File: config.mk
export PLATFORM = asap7
export DESIGN_NAME = pipelined_control_unit
export DESIGN_NICKNAME = d
export VERILOG_FILES = /design/src/rtl/pipelined_control_unit.sv
export SDC_FILE = /design/constraint.sdc
export NUM_CORES = 1
export LEC_CHECK = 0
export ABC_AREA = 1
export BUFFER_PORTS_ARGS = -buffer_cell BUFx2_ASAP7_75t_R
export CORE_MARGIN = 1.5
export CORE_UTILIZATION = 56
export CORNER = BC
export DETAILED_ROUTE_END_ITERATION = 8
export GPL_TIMING_DRIVEN = 0
export PLACE_DENSITY = 0.8
export SLEW_MARGIN = 40
export SYNTH_ARGS = -nofsm -noshare
export SYNTH_HDL_FRONTEND = slang
export SYNTH_SLANG_ARGS = --single-unit
File: constraint.sdc
# times in ps, capacitances in fF
create_clock -name i_clock -period 165 [get_ports i_clock]
set_input_delay 33 -clock i_clock [delete_from_list [all_inputs] [get_ports i_clock]]
set_output_delay 33 -clock i_clock [all_outputs]
set_load 1 [all_outputs]
File: src/rtl/pipelined_control_unit.sv
// Registered MIPS control decoder for the ID/EX boundary: one-cycle latency, stall/flush,
// jump/link, load/store width and sign, and a HALT drain-then-freeze sequence.
module pipelined_control_unit #(
    parameter int NB_OPCODE    = 6,
    parameter int NB_FUNCT     = 6,
    parameter int NB_MEM_WIDTH = 2,
    parameter int N_DRAIN      = 4
) (
    input  logic                    i_clock,
    input  logic                    i_reset,
    input  logic                    i_enable,
    input  logic                    i_stall,
    input  logic                    i_flush,
    input  logic [NB_OPCODE-1:0]    i_opcode,
    input  logic [NB_FUNCT-1:0]     i_funct,
    output logic                    o_reg_dest,
    output logic                    o_alu_src,
    output logic                    o_mem_read,
    output logic                    o_mem_write,
    output logic                    o_branch,
    output logic                    o_branch_ne,
    output logic                    o_jump,
    output logic                    o_jump_reg,
    output logic                    o_link,
    output logic                    o_reg_write,
    output logic                    o_mem_to_reg,
    output logic                    o_mem_unsigned,
    output logic [NB_OPCODE-1:0]    o_alu_op,
    output logic [NB_MEM_WIDTH-1:0] o_mem_width,
    output logic                    o_valid,
    output logic                    o_illegal,
    output logic                    o_halted
);

    localparam int NB_CNT = 4;

    localparam logic [NB_OPCODE-1:0] OP_RTYPE = NB_OPCODE'(6'h00);
    localparam logic [NB_OPCODE-1:0] OP_J     = NB_OPCODE'(6'h02);
    localparam logic [NB_OPCODE-1:0] OP_JAL   = NB_OPCODE'(6'h03);
    localparam logic [NB_OPCODE-1:0] OP_BEQ   = NB_OPCODE'(6'h04);
    localparam logic [NB_OPCODE-1:0] OP_BNE   = NB_OPCODE'(6'h05);
    localparam logic [NB_OPCODE-1:0] OP_ADDI  = NB_OPCODE'(6'h08);
    localparam logic [NB_OPCODE-1:0] OP_SLTI  = NB_OPCODE'(6'h0a);
    localparam logic [NB_OPCODE-1:0] OP_ANDI  = NB_OPCODE'(6'h0c);
    localparam logic [NB_OPCODE-1:0] OP_ORI   = NB_OPCODE'(6'h0d);
    localparam logic [NB_OPCODE-1:0] OP_XORI  = NB_OPCODE'(6'h0e);
    localparam logic [NB_OPCODE-1:0] OP_LUI   = NB_OPCODE'(6'h0f);
    localparam logic [NB_OPCODE-1:0] OP_LB    = NB_OPCODE'(6'h20);
    localparam logic [NB_OPCODE-1:0] OP_LH    = NB_OPCODE'(6'h21);
    localparam logic [NB_OPCODE-1:0] OP_LHU   = NB_OPCODE'(6'h22);
    localparam logic [NB_OPCODE-1:0] OP_LW    = NB_OPCODE'(6'h23);
    localparam logic [NB_OPCODE-1:0] OP_LWU   = NB_OPCODE'(6'h24);
    localparam logic [NB_OPCODE-1:0] OP_LBU   = NB_OPCODE'(6'h25);
    localparam logic [NB_OPCODE-1:0] OP_SB    = NB_OPCODE'(6'h28);
    localparam logic [NB_OPCODE-1:0] OP_SH    = NB_OPCODE'(6'h29);
    localparam logic [NB_OPCODE-1:0] OP_SW    = NB_OPCODE'(6'h2b);
    localparam logic [NB_OPCODE-1:0] OP_HALT  = NB_OPCODE'(6'h3f);

    localparam logic [NB_FUNCT-1:0] FN_JR   = NB_FUNCT'(6'h08);
    localparam logic [NB_FUNCT-1:0] FN_JALR = NB_FUNCT'(6'h09);

    localparam logic [NB_MEM_WIDTH-1:0] W_BYTE = NB_MEM_WIDTH'(2'b00);
    localparam logic [NB_MEM_WIDTH-1:0] W_HALF = NB_MEM_WIDTH'(2'b01);
    localparam logic [NB_MEM_WIDTH-1:0] W_WORD = NB_MEM_WIDTH'(2'b11);

    localparam logic [NB_CNT-1:0] CNT_LAST = NB_CNT'(N_DRAIN - 1);

    typedef struct packed {
        logic                    reg_dest;
        logic                    alu_src;
        logic                    mem_read;
        logic                    mem_write;
        logic                    branch;
        logic                    branch_ne;
        logic                    jump;
        logic                    jump_reg;
        logic                    link;
        logic                    reg_write;
        logic                    mem_to_reg;
        logic                    mem_unsigned;
        logic [NB_OPCODE-1:0]    alu_op;
        logic [NB_MEM_WIDTH-1:0] mem_width;
        logic                    valid;
    } ctrl_t;

    localparam ctrl_t BUBBLE = '0;

    typedef enum logic [1:0] {
        ST_RUN    = 2'd0,
        ST_DRAIN  = 2'd1,
        ST_HALTED = 2'd2
    } state_t;

    ctrl_t              dec_s;
    logic               dec_illegal_s;
    logic               dec_halt_s;
    ctrl_t              ctrl_r;
    logic               illegal_r;
    logic               halted_r;
    state_t             state_r;
    logic [NB_CNT-1:0]  drain_cnt_r;

    // Combinational decode of the ID-stage instruction into a candidate control word
    always_comb begin
        dec_s         = BUBBLE;
        dec_s.valid   = 1'b1;
        dec_illegal_s = 1'b0;
        dec_halt_s    = 1'b0;
        case (i_opcode)
            OP_RTYPE: begin
                dec_s.reg_dest  = 1'b1;
                dec_s.reg_write = 1'b1;
                case (i_funct)
                    FN_JR: begin
                        dec_s.jump      = 1'b1;
                        dec_s.jump_reg  = 1'b1;
                        dec_s.reg_write = 1'b0;
                    end
                    FN_JALR: begin
                        dec_s.jump     = 1'b1;
                        dec_s.jump_reg = 1'b1;
                        dec_s.link     = 1'b1;
                    end
                    default: begin
                        dec_s.jump = 1'b0;
                    end
                endcase
            end
            OP_J: begin
                dec_s.jump = 1'b1;
            end
            OP_JAL: begin
                dec_s.jump      = 1'b1;
                dec_s.link      = 1'b1;
                dec_s.reg_write = 1'b1;
            end
            OP_BEQ, OP_BNE: begin
                dec_s.branch    = 1'b1;
                dec_s.branch_ne = (i_opcode == OP_BNE);
                dec_s.alu_op    = i_opcode;
            end
            OP_ADDI, OP_SLTI, OP_ANDI, OP_ORI, OP_XORI, OP_LUI: begin
                dec_s.alu_src   = 1'b1;
                dec_s.reg_write = 1'b1;
                dec_s.alu_op    = i_opcode;
            end
            OP_LB, OP_LH, OP_LHU, OP_LW, OP_LWU, OP_LBU: begin
                dec_s.mem_read   = 1'b1;
                dec_s.mem_to_reg = 1'b1;
                dec_s.reg_write  = 1'b1;
                dec_s.alu_src    = 1'b1;
                dec_s.alu_op     = OP_ADDI;
                dec_s.mem_unsigned = (i_opcode == OP_LBU) || (i_opcode == OP_LHU) ||
                                     (i_opcode == OP_LWU);
                if ((i_opcode == OP_LB) || (i_opcode == OP_LBU)) begin
                    dec_s.mem_width = W_BYTE;
                end else if ((i_opcode == OP_LH) || (i_opcode == OP_LHU)) begin
                    dec_s.mem_width = W_HALF;
                end else begin
                    dec_s.mem_width = W_WORD;
                end
            end
            OP_SB, OP_SH, OP_SW: begin
                dec_s.mem_write = 1'b1;
                dec_s.alu_src   = 1'b1;
                dec_s.alu_op    = OP_ADDI;
                if (i_opcode == OP_SB) begin
                    dec_s.mem_width = W_BYTE;
                end else if (i_opcode == OP_SH) begin
                    dec_s.mem_width = W_HALF;
                end else begin
                    dec_s.mem_width = W_WORD;
                end
            end
            OP_HALT: begin
                dec_s      = BUBBLE;
                dec_halt_s = 1'b1;
            end
            default: begin
                dec_s         = BUBBLE;
                dec_illegal_s = 1'b1;
            end
        endcase
    end

    // Pipeline register and RUN/DRAIN/HALTED sequencing; flush beats hold, hold beats decode
    always_ff @(posedge i_clock) begin
        if (i_reset) begin
            ctrl_r      <= BUBBLE;
            illegal_r   <= 1'b0;
            halted_r    <= 1'b0;
            state_r     <= ST_RUN;
            drain_cnt_r <= '0;
        end else begin
            case (state_r)
                ST_RUN: begin
                    if (i_flush) begin
                        ctrl_r    <= BUBBLE;
                        illegal_r <= 1'b0;
                    end else if (i_stall || !i_enable) begin
                        illegal_r <= 1'b0;
                    end else begin
                        ctrl_r    <= dec_s;
                        illegal_r <= dec_illegal_s;
                        if (dec_halt_s) begin
                            state_r     <= ST_DRAIN;
                            drain_cnt_r <= '0;
                        end else begin
                            state_r <= ST_RUN;
                        end
                    end
                end
                ST_DRAIN: begin
                    ctrl_r    <= BUBBLE;
                    illegal_r <= 1'b0;
                    if (i_enable) begin
                        if (drain_cnt_r == CNT_LAST) begin
                            state_r  <= ST_HALTED;
                            halted_r <= 1'b1;
                        end else begin
                            drain_cnt_r <= drain_cnt_r + NB_CNT'(1);
                        end
                    end else begin
                        drain_cnt_r <= drain_cnt_r;
                    end
                end
                ST_HALTED: begin
                    ctrl_r    <= BUBBLE;
                    illegal_r <= 1'b0;
                    halted_r  <= 1'b1;
                end
                default: begin
                    ctrl_r      <= BUBBLE;
                    illegal_r   <= 1'b0;
                    halted_r    <= 1'b0;
                    state_r     <= ST_RUN;
                    drain_cnt_r <= '0;
                end
            endcase
        end
    end

    assign o_reg_dest     = ctrl_r.reg_dest;
    assign o_alu_src      = ctrl_r.alu_src;
    assign o_mem_read     = ctrl_r.mem_read;
    assign o_mem_write    = ctrl_r.mem_write;
    assign o_branch       = ctrl_r.branch;
    assign o_branch_ne    = ctrl_r.branch_ne;
    assign o_jump         = ctrl_r.jump;
    assign o_jump_reg     = ctrl_r.jump_reg;
    assign o_link         = ctrl_r.link;
    assign o_reg_write    = ctrl_r.reg_write;
    assign o_mem_to_reg   = ctrl_r.mem_to_reg;
    assign o_mem_unsigned = ctrl_r.mem_unsigned;
    assign o_alu_op       = ctrl_r.alu_op;
    assign o_mem_width    = ctrl_r.mem_width;
    assign o_valid        = ctrl_r.valid;
    assign o_illegal      = illegal_r;
    assign o_halted       = halted_r;

endmodule

Yosys cells after proc, flatten, opt, wreduce, memory -nomap -nowiden

Index checks and enable logic that the tools add are counted.

Bits in registers: 29
Bits of input ports: 17
Output and inout port bits: 23
Logic and storage cells: 114

Add/sub/neg operators: 1
Equal/unequal tests: 31
Mux-type cells: 37
Bitwise operators: 2
Reduce and logical (&&, ||, !) cells: 24

Operators with widths:

| operator                                       | count |
|---|---|
| == test 6 bit (second input constant)          | 10 |
| == test 6 x 4 -> 1 bit (second input constant) | 8 |
| OR reduction 21 bit                            | 1 |
| two-way mux 2 bit                              | 10 |
| two-way mux 4 bit                              | 5 |
| OR reduction 20 bit                            | 1 |
| OR reduction 15 bit                            | 1 |
| two-way mux 1 bit                              | 14 |
| OR reduction 13 bit                            | 1 |
| == test 6 x 2 -> 1 bit (second input constant) | 2 |
| == test 6 x 3 -> 1 bit (second input constant) | 2 |
| inequality test 2 bit (second input constant)  | 6 |
| one-hot mux 4 bit (3 select lines)             | 1 |
| one-hot mux 6 bit (2 select lines)             | 1 |
| OR reduction 9 bit                             | 1 |
| OR reduction 8 bit                             | 1 |
| logical NOT 6 bit                              | 1 |
| one-hot mux 1 bit (2 select lines)             | 3 |
| one-hot mux 2 bit (3 select lines)             | 1 |
| AND reduction 6 bit                            | 1 |
| OR reduction 2 bit                             | 3 |
| OR reduction 3 bit                             | 2 |
| OR reduction 6 bit                             | 1 |
| logical OR 1 bit                               | 5 |
| other kinds (12)                               | 13 |

Longest topological paths before layout

Gate-level depths: netlist of the first run.

Depth in word-level cells: 6
Depth in mapped cells: 9
Gate-level depth less buffers: 9

Least setup slack after synthesis of the first run

Ideal clock, no wire load.

Path kind: register -> register
From: register drain_cnt_r[0]
To: register drain_cnt_r[1]
Setup time: 11.2 ps
Arrival time: 138.3 ps
Data required time: 153.8 ps
Setup slack: 15.6 ps
Cell stages (with the launch flop): 8
Buffers on the path: 0
Path through: DFFHQNx1 > NOR2x1 > NAND2x1 > OAI21x1 > AOI21x1 > INVx2 > OAI21x1 > AOI21x1

Longest elaborated chain between the ends: 4
Elaborated cells between the ends (all ways): 7
Those cells by class: add/sub (1); eq/ne (2); mux (3); reduce/logical (1)

RTL lines:

| what                               | line | RTL |
|---|---|---|
| start, declared                    | 101  | `logic [NB_CNT-1:0] drain_cnt_r;` |
| start signal, assigned             | 221  | `drain_cnt_r <= drain_cnt_r + NB_CNT'(1);` |
| start signal, assigned             | 224  | `drain_cnt_r <= drain_cnt_r;` |
| adder 4 x 1 -> 4 bit               | 221  |  |
| two-way mux 4 bit                  | 217  | `if (drain_cnt_r == CNT_LAST) begin` |
| two-way mux 4 bit                  | 216  | `if (i_enable) begin` |
| one-hot mux 4 bit (3 select lines) | 195  | `case (state_r)` |

Several ways; a longest one is shown, not always the timed one. The select of a mux whose other input is x is not followed.
A chain may end at the register's enable or synchronous reset.

Worst setup path in the final report of the first run

From: register state_r[1]
To: register ctrl_r (netlist bit o_alu_op[2])

Longest elaborated chain between the ends: 3

RTL lines:

| what                         | line | RTL |
|---|---|---|
| start, declared              | 100  | `state_t state_r;` |
| start signal, assigned       | 192  | `state_r <= ST_RUN;` |
| start signal, assigned       | 206  | `state_r <= ST_DRAIN;` |
| start signal, assigned       | 209  | `state_r <= ST_RUN;` |
| logical NOT 2 bit            | 195  |  |
| inverter 1 bit (no line)     | --   |  |
| OR reduction 3 bit (no line) | --   |  |
| end signal, assigned         | 203  | `ctrl_r <= dec_s;` |
| end, declared                | 97   | `ctrl_t ctrl_r;` |

Every way passes these cells.

==> impl_metrics.csv, run 1 <==
group,metric,value,unit
routing,via_per_inst,5.92,
synthesis,yosysUniqueCellTypes,32,
routing,routed_wl,476,um
power,total_power,0.000479,W
routing,dr.pass1.iters,2,
routing,wl_m3,204,um
synthesis,syn_area_per_cell,0.118,sq um
routing,wl_m2,198,um
grt,grt_pass1_wl,813,um
worst_setup_path,r2r-end,"o_alu_op[2]$_SDFFE_PP0N_",
sta,timing.final.crit_period,157,ps
worst_setup_path,cp-startpoint,"state_r[1]$_SDFFE_PP0P_",
worst_setup_path,cp.arrival,185,ps
power,ir_drop,3.94,mV
routing,detail-route-antenna-nets,0,
grt,grt_max_degree,15,
die,die_w,10.1,um
worst_setup_path,endpoint_kind,"register",
worst_hold_path,whs_endpoint,"drain_cnt_r[1]$_SDFFE_PP0P_",
placed_design,gp_congestion,0.491,
placed_design,place_inst,323,
die,dieArea,102,sq um
clock_network,cts_buffers,3,
sta,rsz0062_at_grt,"no",
synthesis,ys_warn_count,1,
worst_hold_path,min_path_type,"in -> reg",
final_layout,drive_above_1_share,0.426,
final_layout,post-route-util,0.688,
synthesis,ys_seq_area_frac,0.260,
sta,relSlewSlack,0.874,
sta,fin_crit_sh,0.953,
clock_network,clk_path_buf_depth,2,
clock_network,cts_root_buffer,"BUFx2",
final_layout,final_cells,327,
die,start_util,0.592,
routing,drt_iter0_drc,18,
worst_setup_path,r2r_slack,8,ps
worst_hold_path,min_from,"i_reset",
placed_design,port_buffers,35,
synthesis,synthCells,237,
sta,hold_viol_final,0,
sta,finalMaxSlewViolations,0,
worst_setup_path,reg2reg_depth,5,
sta,whs,8.73,ps
sta,setup_viol_count_final,0,
die,die_h,10.1,um
clock_network,htree_levels,1,
worst_setup_path,critPathKind,"reg -> reg",
routing,drc,0,
power,power_leakage,21.1,nW
final_layout,area_delta_synth_final,16.2,%
synthesis,synth.top_cell.area_share,0.260,
power,powerDensity,14700,mW/mm^2
synthesis,syn_area,28.1,sq um
grt,grt_usage,0.0621,
routing,dr_wl_m4,47,um
clock_network,clkTransAtPathRegs,32,ps
grt,grt-ovfl-total,0,
synthesis,ys_top_cells_by_area,"DFFHQNx1, AOI21x1, NOR2x2",
routing,vias,1937,
clock_network,cts_setup_buffers,0,
placed_design,dp_hpwl,416,um
worst_setup_path,r2r-start,"state_r[1]$_SDFFE_PP0P_",
clock_network,cts.sinks,25,
die,ios,40,
clock_network,tritoncts,"built",
die,core.rowCount,25,
synthesis,synth_top_area_cell,"DFFHQNx1",
sta,maxClockFrequency,6360,MHz
clock_network,clk_latency,37,ps
synthesis,ys_ff_latch,25,
worst_setup_path,crit_path_max_fanout,10,
die,core_area,47.4,sq um
worst_setup_path,critical_path_required,193,ps
routing,routedWlPerCell,1.46,um
sta,tightest_slew,40.2,ps
run,cap_viol_max_count,0,
worst_hold_path,whs_path_depth,2,
grt,first_global_vias,1858,
sta,clock_skew,3.36,ps
worst_setup_path,start_kind,"register",
final_layout,fin_nets,295,
final_layout,antennaDiodeCount,0,
outcome,status,"completed",
[critical path, cell delays in order (launching register included)]
cell      delay (ps)
DFFHQNx2          55
NAND2x2           16
NOR3x2            22
INVx3             19
AO21x1            21
AOI21x1            9
[power breakdown]
group / internal [W] / switching, W / total (W)
Sequential: 0.000232 / 0.00000175 / 0.000234
Combinational: 0.0000399 / 0.0000670 / 0.000107
Clock: 0.0000662 / 0.0000716 / 0.000138
[final cells by class]
cell class | count | area (sq um)
multi-input cells | 154 | 17.6
fillers | 289 | 14.8
flip-flops and latches | 25 | 7.30
repair buffers | 35 | 2.55
inverters | 48 | 2.43
well taps | 50 | 1.46
plain buffers | 9 | 0.729
clock buffers | 4 | 0.452
tie cells | 2 | 0.0875
[cells in the final DEF (no fill, tap or decap), types with 4 or more instances in the layout]
cell type	count
AND2x2	7
AND2x4	4
AND3x1	4
AO21x1	14
AOI21x1	19
BUFx2	46
DFFHQNx1	24
INVx1	36
INVx2	5
INVx4	4
NAND2x1	21
NAND2x2	9
NAND3x1	6
NOR2x1	17
NOR2x2	14
OA21x2	13
OAI21x1	9
[how the worst max path moves through the flow]
| stage | cells past startpoint | endpoint |
|---|---|---|
| final | 5 | o_alu_op[2]$_SDFFE_PP0N_ |
| after global routing | 5 | o_alu_op[2]$_SDFFE_PP0N_ |
| after CTS | 5 | o_alu_op[1]$_SDFFE_PP0N_ |
| after detailed placement | 10 | o_illegal$_SDFF_PP0_ |
| after global placement | 10 | o_illegal$_SDFF_PP0_ |
| after floorplan | 7 | drain_cnt_r[1]$_SDFFE_PP0P_ |
[synthesized netlist by cell type]
library cell  number
AO21x2             2
AND3x2             1
XOR2x2             1
AND3x4             2
INVx2              6
NOR2x1            17
OR2x2              1
OAI21x1            9
NOR2x2            14
NOR3x2             1
BUFx6f             1
NAND3x1            6
AOI21x1           19
NAND3x2            1
BUFx2              8
DFFHQNx1          25
NAND2x1           21
AO22x1             1
INVx3              2
NOR3x1             2
INVx4              4
TIELOx1            1
XNOR2x2            1
AND4x1             3
NAND2x2            9
AND2x2             7
AND2x4             4
AO21x1            14
AND3x1             4
OR4x1              1
INVx1             36
OA21x2            13
[metal layers]
layer	share of wire	vias to the layer above	track usage
M4	0.099	23	0.0222
M5	0.053	0	0.0246
M3	0.43	107	0.112
M1	-	812	-
M2	0.42	995	0.145
M7	0	-	0
M6	0	0	0
[metrics by stage]
stage / setup TNS, ps / instance area [sq um] / setup slack, ps
6_report: 0 / 32.6 / 7.81
5_1_grt: 0 / 32.6 / 1.64
4_1_cts: 0 / 32.6 / 1.03
3_5_place_dp: -12.2 / 32.1 / -8.40
3_3_place_gp: -7.42 / 32.1 / -6.49
2_1_floorplan: 0 / 28.1 / 15.6
[timing repair]
action / CTS / global route
hold buffers: 0 / 0
resized for setup: 0 / 2
endpoints found under the setup margin: 0 / 7
[logic make-up after synthesis]
kind of cell	count (synthesis)	synth area share
flip-flops	25	0.260
buffers and inverters	57	0.112
AO/OA/AOI/OAI	58	0.219
XOR/XNOR	2	0.0114
other	1	0.00156
AND/OR/NAND/NOR	94	0.396
No activity file was read; power rests on OpenSTA's default activity.
==> inputs of run 2 (changes only) <==
CORE_UTILIZATION = 30   (was 56)
PLACE_DENSITY = 0.49   (was 0.8)
==> impl_metrics.csv, run 2 (synthesis results as in run 1) <==
group,metric,value,unit
outcome,status,"completed",
clock_network,cts_root_buffer,"BUFx2",
final_layout,drive_above_1_share,0.430,
routing,dr.pass1.iters,2,
placed_design,gp_congestion,0.534,
clock_network,cts.sinks,25,
worst_setup_path,crit_path_max_incr_delay,54,ps
sta,fin_setup_tns,0,ps
sta,relSlewSlack,0.882,
worst_hold_path,whs_path_depth,2,
power,comb_power_share,0.223,
worst_setup_path,r2r-start,"state_r[1]$_SDFFE_PP0P_",
routing,dr_wl_m4,25,um
power,power_leakage,21.1,nW
clock_network,clkTransAtPathRegs,32,ps
clock_network,tritoncts,"built",
clock_network,ctsHoldBuffers,0,
sta,finalMaxSlewViolations,0,
worst_setup_path,endpoint_kind,"register",
sta,rsz0062_at_grt,"no",
sta,clock_skew,2.47,ps
clock_network,clk_path_buf_depth,2,
worst_setup_path,reg2reg_depth,5,
clock_network,clk_latency,37,ps
die,core_area,90.8,sq um
final_layout,antennaDiodeCount,0,
worst_hold_path,min_from,"i_reset",
grt,grt-ovfl-total,0,
worst_setup_path,cp_slowest_cell,"DFFHQNx2",
power,swShare,0.296,
die,dieArea,161,sq um
power,p_seq_frac,0.487,
worst_setup_path,r2r_slack,7,ps
worst_setup_path,cp_cell_sequence,"NAND2x2 -> NOR3x2 -> INVx2 -> AO21x1 -> AOI21x1",
power,pwr-share-clk,0.290,
die,ios,40,
power,powerDensity,14500,mW/mm^2
power,ir_drop,3.60,mV
final_layout,final_cells,347,
routing,routed_wl,528,um
routing,via_per_inst,5.29,
worst_setup_path,cp.arrival,187,ps
placed_design,port_buffers,35,
routing,detail-route-antenna-nets,0,
grt,grt_usage,0.0408,
worst_setup_path,r2r-end,"o_alu_op[1]$_SDFFE_PP0N_",
run,cap_viol_max_count,0,
worst_setup_path,cp-startpoint,"state_r[1]$_SDFFE_PP0P_",
final_layout,area_delta_synth_final,18.2,%
final_layout,post-route-util,0.365,
placed_design,place_inst,343,
placed_design,dp_hpwl,456,um
die,start_util,0.309,
sta,tightest_slew,37.7,ps
sta,fin_crit_sh,0.957,
die,die_w,12.7,um
worst_hold_path,min_path_type,"in -> reg",
routing,drc,0,
die,die_h,12.7,um
worst_setup_path,crit_path_max_fanout,10,
worst_hold_path,whs_endpoint,"drain_cnt_r[1]$_SDFFE_PP0P_",
routing,wl_m2,253,um
routing,drt_iter0_drc,16,
power,internal-power,0.000338,W
final_layout,layout_commonest_cell,"BUFx2",
sta,setup_viol_count_final,0,
clock_network,htree_levels,1,
power,switchingPower,0.000142,W
final_layout,final_cell_mix,"BUFx2, INVx1, DFFHQNx1",
grt,first_global_vias,1849,
grt,grt_pass1_wl,860,um
routing,vias,1837,
worst_setup_path,critical_path_required,194,ps
clock_network,cts_buffers,3,
clock_network,cts_setup_buffers,0,
final_layout,fillerInstances,491,
routing,routedWlPerCell,1.52,um
sta,timing.final.crit_period,158,ps
grt,grt_max_degree,15,
sta,maxClockFrequency,6330,MHz
routing,wl_m3,221,um
die,core.rowCount,35,
final_layout,fin_nets,295,
worst_setup_path,critPathKind,"reg -> reg",
worst_setup_path,start_kind,"register",
sta,hold_viol_final,0,
run 2: cell count changes in the layout (fill, tap and decap cells not counted):
cell	before	now
INVx2	5	6
INVx3	3	2
DFFHQNx1	24	23
DFFHQNx2	1	2
run 2: final cells by class:
cell class | instances | area [sq um] | share of cell area
multi-input cells | 154 | 17.6 | 0.530
plain buffers | 9 | 0.729 | 0.0220
well taps | 70 | 2.04 | 0.0615
inverters | 48 | 2.42 | 0.0730
flip-flops and latches | 25 | 7.32 | 0.221
repair buffers | 35 | 2.55 | 0.0769
tie cells | 2 | 0.0875 | 0.00264
clock buffers | 4 | 0.452 | 0.0136
run 2: power groups by stage:
stage | combinational [W] | clock (W) | sequential, W
global placement | 0.000108 | 0 | 0.000243
finish | 0.000107 | 0.000139 | 0.000234
detailed placement | 0.000108 | 0 | 0.000243
global route | 0.000113 | 0.000149 | 0.000234
floorplan | 0.0000815 | 0 | 0.000243
CTS | 0.000108 | 0.000143 | 0.000234
run 2: repair_timing:
action,4_1_cts,5_1_grt
endpoints found under the setup margin,0,7
hold endpoints to repair,0,0
gates resized for setup,0,2
run 2: how the worst max path moves through the flow:
stage                                  endpoint  cells after the start
floorplan           drain_cnt_r[1]$_SDFFE_PP0P_                      7
global placement           o_illegal$_SDFF_PP0_                     10
detailed placement         o_illegal$_SDFF_PP0_                     10
CTS                    o_alu_op[2]$_SDFFE_PP0N_                      5
global route           o_alu_op[2]$_SDFFE_PP0N_                      5
finish                 o_alu_op[1]$_SDFFE_PP0N_                      5
run 2: per-stage QoR:
stage / area, sq um / total power, W / setup WS, ps / hold WS [ps]
3_5_place_dp: 32.7 / 0.000351 / -9.46 / 45.1
4_1_cts: 33.1 / 0.000486 / 1.87 / 8.52
3_3_place_gp: 32.7 / 0.000351 / -8.36 / 45.3
2_1_floorplan: 28.1 / 0.000324 / 15.6 / 33.2
5_1_grt: 33.2 / 0.000496 / 0.681 / 8.77
6_report: 33.2 / 0.000480 / 7.12 / 9.21
run 2: worst max-delay path, delay by kind of cell (launching register included):
family | cells | cell delay (ps)
buffers and inverters | 1 | 23
and+or+nand+nor | 2 | 38
DFF | 1 | 54
AOI/OAI and AO/OA | 2 | 31
run 2: metal layers:
layer  track usage  up-vias  part of all wire
M2           0.102      936              0.48
M5          0.0178        0             0.051
M4         0.00806       26             0.047
M1               -      813                 -
M7               0        -                 0
M3          0.0719       62              0.42
M6               0        0                 0
==> inputs of run 3 (changes only) <==
CORE_MARGIN = unset   (was 1.5)
RECOVER_POWER = 50   (was unset)
==> impl_metrics.csv, run 3 (synthesis results as in run 1) <==
group,metric,value,unit
power,internal-power,0.000380,W
final_layout,fin_area,33.6,sq um
die,start_util,0.309,
power,p_seq_frac,0.445,
die,ios,40,
placed_design,gp_congestion,0.539,
final_layout,area_delta_synth_final,19.9,%
power,powerDensity,15700,mW/mm^2
grt,grt_usage,0.0486,
routing,vias,1888,
worst_setup_path,critical_path_required,195,ps
sta,relSlewSlack,0.880,
placed_design,port_buffers,35,
die,die_w,11.7,um
final_layout,final_cell_mix,"BUFx2, INVx1, DFFHQNx1",
sta,clock_skew,2.83,ps
die,core_area,90.8,sq um
final_layout,antennaDiodeCount,0,
power,power_leakage,21.6,nW
clock_network,clk_latency,38,ps
sta,timing.final.crit_period,160,ps
sta,tightest_slew,38.3,ps
worst_setup_path,crit_path_max_fanout,3,
clock_network,cts.sinks,25,
clock_network,tritoncts,"built",
final_layout,fin_nets,297,
placed_design,dp_slack,-9.81,ps
clock_network,htree_levels,1,
routing,routed_wl,512,um
sta,maxClockFrequency,6260,MHz
final_layout,drive_above_1_share,0.434,
clock_network,cts_buffers,3,
power,switchingPower,0.000147,W
sta,fin_crit_sh,0.968,
routing,via_per_inst,5.41,
die,dieArea,136,sq um
worst_setup_path,critPathKind,"reg -> reg",
sta,setup_viol_count_final,0,
worst_setup_path,endpoint_kind,"register",
worst_setup_path,cp.arrival,190,ps
worst_hold_path,min_path_type,"in -> reg",
grt,grt_pass1_wl,855,um
routing,drt_iter0_drc,57,
routing,drc,0,
grt,grt_max_degree,16,
clock_network,cts_root_buffer,"BUFx2",
grt,grt-ovfl-total,0,
clock_network,clkTransAtPathRegs,34,ps
routing,dr.pass1.iters,2,
sta,rsz0062_at_grt,"yes",
power,comb_power_share,0.207,
run,cap_viol_max_count,0,
sta,layout_setup_ws,5.32,ps
power,swShare,0.279,
placed_design,dp_hpwl,441,um
placed_design,placed_cell_area,32.7,sq um
final_layout,fillerInstances,490,
die,die_h,11.7,um
die,core.rowCount,35,
power,pwr-share-clk,0.348,
outcome,status,"completed",
worst_setup_path,start_kind,"register",
clock_network,ctsHoldBuffers,0,
routing,routedWlPerCell,1.47,um
routing,detail-route-antenna-nets,0,
sta,hold_viol_final,0,
power,ir_drop,5.09,mV
grt,first_global_vias,1851,
clock_network,clk_path_buf_depth,2,
sta,finalMaxSlewViolations,0,
final_layout,layout_commonest_cell,"BUFx2",
==> run 3: cell count changes in the layout (fill, tap and decap cells not counted), sizes merged <==
cell,previous run,this run
BUF,48,50
==> run 3: power by group through the flow <==
stage,Combinational [W],Clock [W],Sequential (W)
floorplan,0.0000815,0,0.000243
global placement,0.000108,0,0.000243
detailed placement,0.000108,0,0.000243
CTS,0.000108,0.000187,0.000234
global route,0.000115,0.000192,0.000234
finish,0.000109,0.000183,0.000234
==> run 3: per-stage QoR <==
| stage | util | setup TNS [ps] | hold WS [ps] | total power (W) | std cells |
|---|---|---|---|---|---|
| after floorplan | - | 0 | 33.2 | 0.000324 | 238 |
| after global placement | 0.360 | -25.5 | 45.4 | 0.000351 | 343 |
| after detailed placement | 0.360 | -25.5 | 45.1 | 0.000351 | 343 |
| after CTS | 0.367 | 0 | 7.34 | 0.000529 | 347 |
| after global routing | 0.370 | -1.85 | 7.23 | 0.000541 | 349 |
| final | 0.370 | 0 | 7.88 | 0.000526 | 349 |
==> run 3: worst paths after layout <==
kind	start	endpoint	slack, ps	cells past startpoint
max	drain_cnt_r[0]$_SDFFE_PP0P_	drain_cnt_r[1]$_SDFFE_PP0P_	5	7
min	i_reset	drain_cnt_r[2]$_SDFFE_PP0P_	8	2
max reg2reg	drain_cnt_r[0]$_SDFFE_PP0P_	drain_cnt_r[1]$_SDFFE_PP0P_	5	7
min reg2reg	o_reg_write$_SDFFE_PP0N_	o_reg_write$_SDFFE_PP0N_	47	2
==> run 3: layer usage <==
layer  track usage  wire, um
M2           0.121       240
M3          0.0861       217
M4          0.0109        29
M5          0.0196        25
M6               0         0
M7               0         0
==> run 3: layout make-up <==
type	count	area [sq um]	share of cell area
timing repair buffer	37	2.78	0.0828
clock buffer	4	0.656	0.0195
tie	2	0.0875	0.00260
buffer	9	0.729	0.0217
tap	70	2.04	0.0607
multi-input combinational	154	17.6	0.523
sequential	25	7.32	0.218
inverter	48	2.43	0.0724
==> run 3: worst max-delay path, stage by stage, from the launching register on <==
cell and delay, ps:
DFFHQNx1 51, NOR2x1 18, NAND2x1 19, OAI21x1 11, AOI21x1 19, BUFx6f 17, NAND3x1 7, AOI21x1 8
==> run 3: repair_timing <==
action                     4_1_cts  5_1_grt
setup buffers                    0        2
setup endpoints to repair        0        8
gates resized for setup          0        3
hold endpoints to repair         0        0
